==> config.mk <==
export PLATFORM = asap7
export DESIGN_NAME = rns_mod_reduce_ctrl
export DESIGN_NICKNAME = d
export VERILOG_FILES = /design/src/rtl/rns_mod_reduce_ctrl.sv
export SDC_FILE = /design/constraint.sdc
export NUM_CORES = 1
export LEC_CHECK = 0
export BUFFER_PORTS_ARGS = -buffer_cell BUFx2_ASAP7_75t_R
export CAP_MARGIN = 20
export CELL_PAD_IN_SITES_DETAIL_PLACEMENT = 0
export CELL_PAD_IN_SITES_GLOBAL_PLACEMENT = 1
export CORE_MARGIN = 1
export CORE_UTILIZATION = 45
export CORNER = BC
export DETAILED_ROUTE_END_ITERATION = 10
export GPL_TIMING_DRIVEN = 0
export PLACE_DENSITY_LB_ADDON = 0.1
export SYNTH_ARGS = -nofsm -noshare
export SYNTH_HDL_FRONTEND = slang
export SYNTH_SLANG_ARGS = --single-unit
==> constraint.sdc <==
# times in ps, capacitances in fF
create_clock -name clk -period 400 [get_ports clk]
set_clock_uncertainty 20 [all_clocks]
set_input_delay 20 -clock clk [delete_from_list [all_inputs] [get_ports clk]]
set_output_delay 20 -clock clk [all_outputs]
set_load 2 [all_outputs]
==> src/rtl/rns_mod_reduce_ctrl.sv <==
// Binary-to-residue reduction front end for an RNS channel.
// Restoring shift-subtract: one quotient bit per clock.
module rns_mod_reduce_ctrl #(
  parameter int DW = 8
) (
  input  logic          clk,
  input  logic          rst_n,
  input  logic          in_valid,
  output logic          in_ready,
  input  logic [DW-1:0] x,
  input  logic [3:0]    m,
  output logic          out_valid,
  input  logic          out_ready,
  output logic [3:0]    res,
  output logic [DW-1:0] quo,
  output logic          err
);

  localparam int MW = 4;
  localparam int CW = (DW > 1) ? $clog2(DW) : 1;

  typedef enum logic [1:0] {
    IDLE = 2'd0,
    RUN  = 2'd1,
    DONE = 2'd2
  } state_t;

  state_t          state_q, state_d;
  logic [DW-1:0]   xr_q, xr_d;
  logic [MW-1:0]   mr_q, mr_d;
  logic [MW-1:0]   r_q, r_d;
  logic [DW-1:0]   quo_q, quo_d;
  logic [CW-1:0]   cnt_q, cnt_d;
  logic            err_q, err_d;

  logic [MW:0]     t;
  logic [MW-1:0]   sub;
  logic            ge;

  // One partial remainder step: shift in next bit, trial subtract
  always_comb begin
    t   = {r_q, xr_q[cnt_q]};
    ge  = t[MW] | (t[MW-1:0] >= mr_q);
    sub = t[MW-1:0] - mr_q;
  end

  // State and datapath registers
  always_ff @(posedge clk or negedge rst_n) begin
    if (!rst_n) begin
      state_q <= IDLE;
      xr_q    <= '0;
      mr_q    <= '0;
      r_q     <= '0;
      quo_q   <= '0;
      cnt_q   <= '0;
      err_q   <= 1'b0;
    end else begin
      state_q <= state_d;
      xr_q    <= xr_d;
      mr_q    <= mr_d;
      r_q     <= r_d;
      quo_q   <= quo_d;
      cnt_q   <= cnt_d;
      err_q   <= err_d;
    end
  end

  // Next-state decode
  always_comb begin
    state_d = state_q;
    unique case (state_q)
      IDLE: begin
        if (in_valid)
          state_d = (m == '0) ? DONE : RUN;
      end
      RUN: begin
        if (cnt_q == '0)
          state_d = DONE;
      end
      DONE: begin
        if (out_ready)
          state_d = IDLE;
      end
      default: state_d = IDLE;
    endcase
  end

  // Datapath update: capture on accept, one bit per RUN cycle
  always_comb begin
    xr_d  = xr_q;
    mr_d  = mr_q;
    r_d   = r_q;
    quo_d = quo_q;
    cnt_d = cnt_q;
    err_d = err_q;
    unique case (state_q)
      IDLE: begin
        if (in_valid) begin
          xr_d  = x;
          mr_d  = m;
          r_d   = '0;
          quo_d = '0;
          cnt_d = CW'(DW - 1);
          err_d = (m == '0);
        end
      end
      RUN: begin
        r_d          = ge ? sub : t[MW-1:0];
        quo_d[cnt_q] = ge;
        if (cnt_q != '0)
          cnt_d = cnt_q - CW'(1);
      end
      DONE: begin
      end
      default: begin
      end
    endcase
  end

  // Handshake and result outputs come straight from registers
  always_comb begin
    in_ready  = (state_q == IDLE);
    out_valid = (state_q == DONE);
    res       = r_q;
    quo       = quo_q;
    err       = err_q;
  end

endmodule

**Word-level counts from Yosys, hierarchy flattened**

Index checks and enable logic that the tools add are counted.
W data, S select, Z words.

- Register bits after elaboration: 30
- Output and inout port bits: 15

- Add/subtract/negate cells: 2
- Magnitude comparators: 3
- Equality and inequality tests: 6
- Mux-type cells: 18
- Bitwise operators: 1
- Reductions and logical operators: 10

Operators by type and width:

| kind | number |
|---|---|
| $pmux W8 S2 | 1 |
| $bwmux W8 | 1 |
| $mux W2 | 4 |
| $mux W4 | 2 |
| $mux W8 | 1 |
| $pmux W4 S2 | 1 |
| $mux W3 | 2 |
| $ne A2 B2 Y1 const B | 3 |
| $pmux W2 S3 | 1 |
| $pmux W3 S2 | 1 |
| $reduce_and A3 Y1 | 2 |
| $ge A4 B4 Y1 | 1 |
| $logic_not A4 Y1 | 1 |
| $lt A3 B4 Y1 const B | 1 |
| $reduce_and A2 Y1 | 2 |
| $sub A4 B4 Y4 | 1 |
| $bmux W1 S3 | 1 |
| $demux W1 S3 | 1 |
| $ge A3 B1 Y1 const B | 1 |
| $logic_not A3 Y1 | 1 |
| $reduce_bool A3 Y1 | 1 |
| $sub A3 B1 Y3 const B | 1 |
| $eq A2 B1 Y1 const B | 1 |
| $eq A2 B2 Y1 const B | 1 |
| other kinds (6) | 7 |

**Logic depth before layout (Yosys ltp)**

Gate-level depths: netlist of run 1.

- Word-level depth: 6
- Mapped depth: 11
- Mapped depth without buffers: 10

**Worst setup path before layout of run 1**

OpenSTA, ideal clock, no wires.

- Kind: register to register
- From: reg cnt_q[0]
- To: reg r_q[0], in the netlist res[0]
- Setup time: 15.0 ps
- Arrival: 275.4 ps
- Setup slack: 89.6 ps
- Cell stages (with the launch flop): 12
- Path buffers: 1
- Period minus slack after synthesis: 310.4 ps
- Path through: DFFASRHQNx1 -> BUFx6f -> NOR2x1 -> OA211x2 -> AO21x2 -> OR3x4 -> FAx1 -> MAJx2 -> MAJx2 -> AO21x1 -> XNOR2x1 -> AO32x1

- Word-level cells in the longest chain between the ends: 6
- Elaborated cells on any way between the ends: 7

Ends and longest elaborated chain:

| element | line | RTL |
|---|---|---|
| start: declaration | 33 | `logic [CW-1:0] cnt_q, cnt_d;` |
| start signal: assignment | 63 | `cnt_q <= cnt_d;` |
| $bmux W1 S3 (*) | 42 | `t = {r_q, xr_q[cnt_q]};` |
| $mux W1 (implied by the code) (*) | 42 |  |
| $ge A4 B4 Y1 | 43 | `ge = t[MW] \| (t[MW-1:0] >= mr_q);` |
| $or A1 B1 Y1 | 43 |  |
| $mux W4 (*) | 108 | `r_d = ge ? sub : t[MW-1:0];` |
| $pmux W4 S2 (*) | 96 | `unique case (state_q)` |
| end signal: assignment | 61 | `r_q <= r_d;` |
| end: declaration | 31 | `logic [MW-1:0] r_q, r_d;` |

Every way passes the cells marked *; elsewhere a longest branch is shown, timed or not. The select of a mux whose other input is x is not followed.
A chain may end at the register's enable or synchronous reset.

**Worst setup path after layout of run 1**

Same ends and word-level chain as after synthesis.

==> metrics, run 1 <==
final weighted congestion in routability-driven placement between 0.5 and 0.6; Worst-path clk slew 27 ps; number of buffers added to fix hold violations after cts 38; ant diodes 0; post-layout total power 793 µW; Largest stage delay, worst path slightly above 50 ps; routed length on M3 ~260 µm; count of final hold-check violations 0; total overflow reported by the global router 0; pin count of the biggest net entering global routing 31; Slowest-stage cell, CP DFFASRHQNx1_ASAP7_75t_R; cell type contributing the most total cell area after synthesis DFFASRHQNx1_ASAP7_75t_R; Async S/R FF share, synth 100%; post-layout instance count excluding filler cells 347; kind of path behind the tightest hold check input port to flip-flop; initial DRC count 37; worst path required time 404 ps; area overhead of the layout relative to synthesis 32.6%; fin nets 309; final instance area 34.2 µm²; number of detailed-routing iterations run before antenna repair 3; Comb pwr share 63.3%; post-detailed-route DRC marker count 0; effective utilization at floorplan 47.2%; Std-Cell Core Area between 50 and 60 µm²; floorplan row count 27; final-report max-slew violation count 0; R2R depth 11; switching share of power a little over 40%; Buf+Inv Stages, Crit Path 1; most frequently used flop master after synthesis DFFASRHQNx1_ASAP7_75t_R; cell total after placement 301; Port-buffer cells 30; worst hold path stage count 5; arrival time at the worst endpoint roughly 330 ps; Avg Vias per Cell 5.80; global-route wire length before repair 862 µm; sequential cell fraction of total power 28.2%; length of routed M4 wiring 43 µm; die span in x between 9 and 10 µm; die area 91.7 µm²; overall die height 9.58 µm; Tightest Pin Transition 103 ps; final number of setup-violating endpoints 0; count of fill cells added during filler insertion around 330; minimum clock period 329 ps; Clock Sink Count 30; type of destination of the critical path flip-flop; register area about 11 µm²; number of buffers on the longest clock path 2; part of the power in the clock network 8.5%; post-synth top area share 44.0%; result of the run complete, no violations; Synth Register Bits 30; post_cts resized 0; clock latency of the later-clocked register in the worst-skew pair 39 ps; net switching power of the design around 330 µW; gr usage total 7.43%; postcts setup bufs 0; maximum vdd drop 4.76 mV; Critical Path, Cell by Cell BUFx6f > NOR2x1 > OA211x2 > AO21x2 > OR3x4 > FAx1 > MAJx2 > MAJx2 > AO21x1 > XNOR2x1 > AO32x1; hpwl dp 370 µm; Syn. warnings 1; power density over the cells 23200 nW/µm²; unrepaired setup endpoints after global routing no; Worst path most repeated cell MAJx2_ASAP7_75t_R; Post-Synthesis Mean Instance Area 0.137 µm²; vias in the first global route just over 2000; via count of the routed design 2013; logic depth of the worst path, buffers included 11; wire per inst 1.49 µm; worst-case hold slack 2.73 ps; share of final-layout standard cells stronger than drive strength 1 44.4%; cell area after technology mapping 25.8 µm²; cell chosen for the clock root BUFx2_ASAP7_75t_R; count of different cell masters after synthesis 35; max-slew headroom at the worst pin 67.9%; Detail Route Antenna Nets 0; CTS H-Tree Depth 2; sort of element at the start of the critical path flip-flop; dominant cells by area after synthesis DFFASRHQNx1_ASAP7_75t_R 44%, AO21x1_ASAP7_75t_R 7.8%, AND2x2_ASAP7_75t_R 6.4%, INVx1_ASAP7_75t_R 5.2%, NAND2x1_ASAP7_75t_R 3.7%; critical path peak fanout 10; clock tree from TritonCTS built; maximum capacitance violations 0; number of cells produced by synthesis 188; maximum clock frequency 3040 MHz; number of placed I/O pins 31; top cell family by delay on the critical path compound AO/OA/AOI/OAI gates; post-placement cell area slightly above 30 µm²; clock buffers created by TritonCTS 5; setup total negative slack 0 ps; Post-Route WL ~520 µm; leakage power total ~0.017 µW; footprint of the multi-input gates 12.3 µm²; kind of critical path flip-flop to flip-flop; post-route clock period utilization 82.3%; Seq/Total Area, Yosys roughly 44%; internal cell power 466 µW; wl on M2 about 190 µm
cells by family (layout without fill, tap and decap cells):
family                     after synthesis  in the layout  synth area share, %
xor gates and xnor gates                 6              6                 3.84
adders and majority gates                5              5                 2.82
other                                    1             30                0.169
AOI/OAI and AO/OA                       50             50                 20.7
and+or+nand+nor                         57             57                 20.4
buffers and inverters                   39            115                 8.01
DFF                                     30             30                 44.0
routing by layer:
layer  vias up  GRT usage, %  part of all wire (%)
M1         798             -                     -
M2        1095          15.7                    37
M3          98          15.7                    50
M4          22          2.19                   8.3
M5           0          2.53                   4.4
M6           0             0                     0
M7           -             0                     0
worst paths after layout:
path	startpoint	to	slack [ps]
max	cnt_q[0]	res[0]	71
min	in_valid	state_q[0]	3
max reg2reg	cnt_q[0]	res[0]	71
min reg2reg	quo[4]	quo[4]	26
max in group asynchronous	rst_n	res[1]	324
min in group asynchronous	rst_n	state_q[1]	8
stage by stage:
stage / worst slack [ps] / utilization, %
2_1_floorplan: 89.6 / -
3_3_place_gp: 79.8 / 56.4
3_5_place_dp: 77.9 / 56.4
4_1_cts: 71.8 / 62.6
5_1_grt: 62.2 / 62.6
6_report: 70.8 / 62.6
flip-flops by register name, indices dropped and copies added (netlist names):
name,count
state_q,2
res,4
err,1
quo,8
cnt_q,3
xr_q,8
mr_q,4
synth_stat cells (all sizes together) (2+ instances only):
cell type / number
AND2: 19
AND3: 5
AND4: 2
AO21: 24
AO32: 8
AOI21: 2
BUF: 8
DFFASRHQN: 30
INV: 31
MAJ: 4
NAND2: 12
NOR2: 6
OA21: 7
OA211: 2
OAI21: 3
OR2: 3
OR3: 4
OR4: 5
XNOR2: 5
final cells by class:
cell class | instances | area share [%]
inverters | 31 | 3.96
flip-flops and latches | 30 | 33.2
plain buffers | 8 | 2.09
repair buffers | 68 | 14.5
well taps | 54 | 4.60
multi-input cells | 118 | 36.1
clock inverters | 3 | 0.724
clock buffers | 5 | 1.06
tie cells | 30 | 3.83
cell usage in the layout (no fill, tap or decap):
cell                     synthesis  routed
BUFx2_ASAP7_75t_R                5      78
INVx1_ASAP7_75t_R               31      31
DFFASRHQNx1_ASAP7_75t_R         30      30
TIEHIx1_ASAP7_75t_R              1      30
AO21x1_ASAP7_75t_R              23      23
AND2x2_ASAP7_75t_R              19      19
NAND2x1_ASAP7_75t_R             11      11
AO32x1_ASAP7_75t_R               8       8
OA21x2_ASAP7_75t_R               7       7
NOR2x1_ASAP7_75t_R               6       6
OR4x1_ASAP7_75t_R                5       5
AND3x1_ASAP7_75t_R               5       5
MAJx2_ASAP7_75t_R                4       4
OR2x2_ASAP7_75t_R                3       3
OAI21x1_ASAP7_75t_R              3       3
OR3x1_ASAP7_75t_R                3       3
XNOR2x2_ASAP7_75t_R              3       3
OA211x2_ASAP7_75t_R              2       2
XNOR2x1_ASAP7_75t_R              2       2
AOI21x1_ASAP7_75t_R              2       2
INVx4_ASAP7_75t_R                0       2
BUFx3_ASAP7_75t_R                1       1
BUFx4f_ASAP7_75t_R               1       1
BUFx6f_ASAP7_75t_R               1       1
AO21x2_ASAP7_75t_R               1       1
OR3x4_ASAP7_75t_R                1       1
AO31x2_ASAP7_75t_R               1       1
OA31x2_ASAP7_75t_R               1       1
XOR2x2_ASAP7_75t_R               1       1
NAND2x2_ASAP7_75t_R              1       1
AND4x2_ASAP7_75t_R               1       1
NOR3x1_ASAP7_75t_R               1       1
AND4x1_ASAP7_75t_R               1       1
OA33x2_ASAP7_75t_R               1       1
AOI211x1_ASAP7_75t_R             1       1
FAx1_ASAP7_75t_R                 1       1
INVx3_ASAP7_75t_R                0       1
power by group through the flow:
stage | clock [µW] | sequential, µW | combinational (µW)
finish | 67.2 | 224 | 502
global route | 71.1 | 228 | 526
CTS | 67.6 | 225 | 504
detailed placement | 0 | 228 | 481
global placement | 0 | 228 | 479
floorplan | 0 | 222 | 416
worst register-to-register path, stage by stage, from the launching register on:
cell                     delay [ps]
DFFASRHQNx1_ASAP7_75t_R          51
BUFx6f_ASAP7_75t_R               19
NOR2x1_ASAP7_75t_R                9
OA211x2_ASAP7_75t_R              27
AO21x2_ASAP7_75t_R               21
OR3x4_ASAP7_75t_R                34
FAx1_ASAP7_75t_R                 29
MAJx2_ASAP7_75t_R                27
MAJx2_ASAP7_75t_R                23
AO21x1_ASAP7_75t_R               19
XNOR2x1_ASAP7_75t_R              17
AO32x1_ASAP7_75t_R               18
Power figures use the tool's default switching activity.
==> run 2, diff against run 1 <==
==> constraint.sdc (replaced) <==
# times in ps, capacitances in fF
create_clock -name clk -period 340 [get_ports clk]
set_clock_uncertainty 20 [all_clocks]
set_input_delay 17 -clock clk [delete_from_list [all_inputs] [get_ports clk]]
set_output_delay 17 -clock clk [all_outputs]
set_load 2 [all_outputs]
==> metrics, run 2 (synthesis results as in run 1) <==
result of the run complete, no violations; maximum vdd drop ~5.6 mV; part of the power in the clock network under 10%; maximum clock frequency 3040 MHz; final instance area 34.3 µm²; post-placement cell area around 31 µm²; floorplan row count 27; net switching power of the design just under 400 µW; gr usage total 7.44%; Avg Vias per Cell 5.80; internal cell power 549 µW; wire per inst about 1.5 µm; die area approximately 92 µm²; overall die height 9.58 µm; ant diodes 0; commonest non-fill, non-tap cell in the layout BUFx2_ASAP7_75t_R; Detail Route Antenna Nets 0; R2R depth 11; total overflow reported by the global router 0; commonest cells after routing, fill and taps aside 79 x BUFx2_ASAP7_75t_R, 31 x INVx1_ASAP7_75t_R, 30 x DFFASRHQNx1_ASAP7_75t_R, 30 x TIEHIx1_ASAP7_75t_R, 23 x AO21x1_ASAP7_75t_R; Comb pwr share 63.3%; final number of setup-violating endpoints 0; maximum capacitance violations 0; fin nets a little over 300; worst path required time between 300 and 400 ps; kind of critical path flip-flop to flip-flop; vias in the first global route 2017; RR Endpoint res[0]; worst setup path startpoint cnt_q[0]; hpwl dp 370 µm; number of placed I/O pins 31; power density over the cells 27200 nW/µm²; minimum clock period 329 ps; count of final hold-check violations 0; area overhead of the layout relative to synthesis 32.8%; clock latency of the later-clocked register in the worst-skew pair ~39 ps; post-detailed-route DRC marker count 0; post_cts resized 0; cell chosen for the clock root BUFx2_ASAP7_75t_R; arrival time at the worst endpoint 333 ps; share of the core filled with cells in the final layout 62.7%; number of detailed-routing iterations run before antenna repair 3; worst-case hold slack 3.00 ps; leakage power total 0.0172 µW; max-slew headroom at the worst pin 67.9%; type of destination of the critical path flip-flop; critical path peak fanout 10; number of buffers on the longest clock path 2; cell total after placement 301; Clock Sink Count 30; effective utilization at floorplan 47.2%; CTS H-Tree Depth 2; Std-Cell Core Area 54.7 µm²; capture point of the critical path res[0]; Worst-path clk slew 27 ps; initial DRC count a little over 40; kind of path behind the tightest hold check input port to flip-flop; sequential cell fraction of total power 28.2%; Crit Reg-Reg Startpoint cnt_q[0]; Port-buffer cells 30; pin count of the biggest net entering global routing 31; global-route wire length before repair 864 µm; clock buffers created by TritonCTS 5; clock tree from TritonCTS built; post-route clock period utilization between 90 and 100%; setup total negative slack 0 ps; share of final-layout standard cells stronger than drive strength 1 44.6%; Tightest Pin Transition 103 ps; post-layout instance count excluding filler cells between 300 and 400; Post-Route WL between 500 and 600 µm; setup slack on the worst flop-to-flop path 11 ps; final-report max-slew violation count 0; sort of element at the start of the critical path flip-flop; final weighted congestion in routability-driven placement 0.513; die span in x roughly 9.6 µm; via count of the routed design 2020; switching share of power 41.2%; unrepaired setup endpoints after global routing no
==> run 2: cell type report <==
class,count,area (µm²)
tie,30,1.31
multi-input combinational,118,12.3
buffer,8,0.714
inverter,31,1.36
sequential,30,11.4
clock inverter,3,0.248
tap,54,1.57
clock buffer,5,0.365
timing repair buffer,69,5.03
fill,329,20.4
==> run 2: worst min path at each step <==
stage                   from  endpoint  cells past startpoint
CTS                 in_valid       err                      5
global route            x[7]   xr_q[7]                      5
global placement        x[4]   xr_q[4]                      2
detailed placement      x[5]   xr_q[5]                      2
floorplan              rst_n  cnt_q[0]                      0
finish              in_valid       err                      5
==> run 2: through the flow <==
step / power, µW / setup slack [ps]
6_report: 934 / 10.7
5_1_grt: 971 / 2.22
4_1_cts: 937 / 11.8
3_5_place_dp: 834 / 17.9
3_3_place_gp: 832 / 19.8
2_1_floorplan: 751 / 29.6
==> run 2: critical path, stage by stage (launching register included) <==
cell	delay, ps
DFFASRHQNx1_ASAP7_75t_R	51
BUFx6f_ASAP7_75t_R	19
NOR2x1_ASAP7_75t_R	9
OA211x2_ASAP7_75t_R	27
AO21x2_ASAP7_75t_R	21
OR3x4_ASAP7_75t_R	34
FAx1_ASAP7_75t_R	29
MAJx2_ASAP7_75t_R	26
MAJx2_ASAP7_75t_R	23
AO21x1_ASAP7_75t_R	19
XNOR2x1_ASAP7_75t_R	16
AO32x1_ASAP7_75t_R	18
==> run 2: power groups by stage <==
stage | sequential (µW) | combinational, µW | clock [µW]
3_5_place_dp | 269 | 566 | 0
4_1_cts | 264 | 593 | 79.5
5_1_grt | 268 | 619 | 83.6
2_1_floorplan | 262 | 490 | 0
3_3_place_gp | 268 | 564 | 0
6_report | 264 | 592 | 78.9
==> run 2: repair_timing <==
item                      CTS  global route
hold endpoints to repair   48             0
hold buffers               39             0
setup buffers               0             0
==> run 2: layer usage <==
layer | wire, µm | track usage [%] | share of wire [%]
M4 | 46 | 2.19 | 8.9
M5 | 23 | 2.53 | 4.5
M7 | 0 | 0 | 0
M6 | 0 | 0 | 0
M3 | 257 | 15.8 | 50
M2 | 189 | 15.7 | 37
==> run 3, diff against run 2 <==
--- a/config.mk
+++ b/config.mk
@@ -10,7 +10,7 @@
 export CELL_PAD_IN_SITES_DETAIL_PLACEMENT = 0
 export CELL_PAD_IN_SITES_GLOBAL_PLACEMENT = 1
 export CORE_MARGIN = 1
-export CORE_UTILIZATION = 45
+export CORE_UTILIZATION = 25
 export CORNER = BC
 export DETAILED_ROUTE_END_ITERATION = 10
 export GPL_TIMING_DRIVEN = 0
==> metrics, run 3 (synthesis results as in run 1) <==
result of the run complete, no violations; kind of path behind the tightest hold check input port to flip-flop; Post-Route WL around 610 µm; area overhead of the layout relative to synthesis 35.7%; Highest Signal Layer M5; via count of the routed design 2060; worst setup path startpoint cnt_q[0]; Tightest Pin Transition 104 ps; worst-case hold slack 1.47 ps; CTS H-Tree Depth 2; logic depth of the worst path, buffers included 11; fin nets 309; wire per inst between 1.5 and 2 µm; R2R depth 11; wl on M2 roughly 270 µm; top cell family by delay on the critical path compound AO/OA/AOI/OAI gates; Worst path most repeated cell MAJx2_ASAP7_75t_R; clock tree from TritonCTS built; length of routed M4 wiring 25 µm; unrepaired setup endpoints after global routing no; clock latency of the later-clocked register in the worst-skew pair 38 ps; initial DRC count 84; share of final-layout standard cells stronger than drive strength 1 44.4%; ant diodes 0; Port-buffer cells 30; setup total negative slack 0 ps; minimum clock period 326 ps; die area about 150 µm²; overall die height 12.2 µm; die span in x 12.2 µm; Std-Cell Core Area around 100 µm²; Avg Vias per Cell ~5.6; effective utilization at floorplan 25.6%; final-report max-slew violation count 0; post-detailed-route DRC marker count 0; post_cts resized 0; worst path required time ~350 ps; Crit Reg-Reg Startpoint cnt_q[0]; Worst-path clk slew 22 ps; critical path peak fanout 10; hpwl dp 423 µm; capture point of the critical path res[0]; vias in the first global route 2001; pin count of the biggest net entering global routing 31; maximum capacitance violations 0; RR Endpoint res[0]; sort of element at the start of the critical path flip-flop; Largest stage delay, worst path 50 ps; Clock Sink Count 30; count of final hold-check violations 0; commonest non-fill, non-tap cell in the layout BUFx2_ASAP7_75t_R; routed length on M3 295 µm; number of buffers on the longest clock path 2; cell chosen for the clock root BUFx2_ASAP7_75t_R; kind of critical path flip-flop to flip-flop; power density over the cells 27500 nW/µm²; gr usage total 5.30%; Critical Path, Cell by Cell BUFx6f > NOR2x1 > OA211x2 > AO21x2 > OR3x4 > FAx1 > MAJx2 > MAJx2 > AO21x1 > XNOR2x1 > AO32x1; clock buffers created by TritonCTS 5; post-route clock period utilization 95.9%; Slowest-stage cell, CP DFFASRHQNx1_ASAP7_75t_R; Buf+Inv Stages, Crit Path 1; number of detailed-routing iterations run before antenna repair 4; setup slack on the worst flop-to-flop path around 14 ps; max-slew headroom at the worst pin 67.5%; commonest cells after routing, fill and taps aside 79 x BUFx2_ASAP7_75t_R, 31 x INVx1_ASAP7_75t_R, 30 x DFFASRHQNx1_ASAP7_75t_R, 30 x TIEHIx1_ASAP7_75t_R, 23 x AO21x1_ASAP7_75t_R; global-route wire length before repair 993 µm; total overflow reported by the global router 0; post-layout total power ~960 µW; leakage power total 0.0174 µW; final number of setup-violating endpoints 0; maximum vdd drop 5.50 mV; floorplan row count 37; type of destination of the critical path flip-flop; maximum clock frequency 3070 MHz; number of placed I/O pins 31; Detail Route Antenna Nets 0; final weighted congestion in routability-driven placement 0.509; arrival time at the worst endpoint approximately 330 ps
run 3: cell types whose count changed in the layout (fill, tap and decap cells not counted), sizes merged:
| cell | before | now |
|---|---|---|
| BUF | 82 | 84 |
| INV | 34 | 31 |
run 3: routing by layer:
| metal | track usage (%) | vias to the layer above |
|---|---|---|
| M1 | - | 797 |
| M2 | 12.0 | 1169 |
| M3 | 10.6 | 71 |
| M4 | 1.56 | 23 |
| M5 | 1.72 | 0 |
| M6 | 0 | 0 |
| M7 | 0 | - |
run 3: through the flow:
step	area [µm²]	utilization, %	instances	worst slack [ps]
floorplan	27.1	-	217	29.6
global placement	31.4	31.2	321	18.8
detailed placement	31.4	31.2	321	17.9
CTS	35.1	34.8	367	14.5
global route	35.1	34.8	367	4.33
finish	35.1	34.8	367	13.9
run 3: area by class of cell:
class / count / area [µm²]
multi-input combinational: 118 / 12.3
fill: 532 / 65.8
buffer: 8 / 0.714
timing repair buffer: 68 / 4.96
sequential: 30 / 11.4
tie: 30 / 1.31
clock buffer: 8 / 0.846
inverter: 31 / 1.36
tap: 74 / 2.16
run 3: how the worst min path moves through the flow:
stage	startpoint	to	slack (ps)	depth (start not counted)
floorplan	rst_n	cnt_q[0]	-20	0
global placement	x[4]	xr_q[4]	12	2
detailed placement	x[4]	xr_q[4]	12	2
CTS	in_valid	state_q[0]	0.6	5
global route	in_valid	state_q[0]	1	5
finish	in_valid	state_q[0]	1	5
run 3: report_power, final:
group / total [µW] / switching [µW] / leakage (µW) / internal, µW
Clock: 104 / 48.0 / 0.000641 / 56.4
Sequential: 264 / 51.8 / 0.00338 / 212
Combinational: 595 / 285 / 0.0134 / 311
Total: 964 / 384 / 0.0174 / 579
run 3: repair_timing:
action | in CTS | in global routing
hold buffers | 38 | 0
setup buffers | 0 | 0
hold endpoints to repair | 48 | 0
run 3: worst register-to-register path, delay by kind of cell, from the launching register on:
family	cells	stage delay, ps
buffers and inverters	1	19
AND/OR/NAND/NOR	2	44
adder cells (fa/ha/maj)	3	78
flip-flops	1	50
AO/OA/AOI/OAI	4	86
XOR/XNOR	1	16
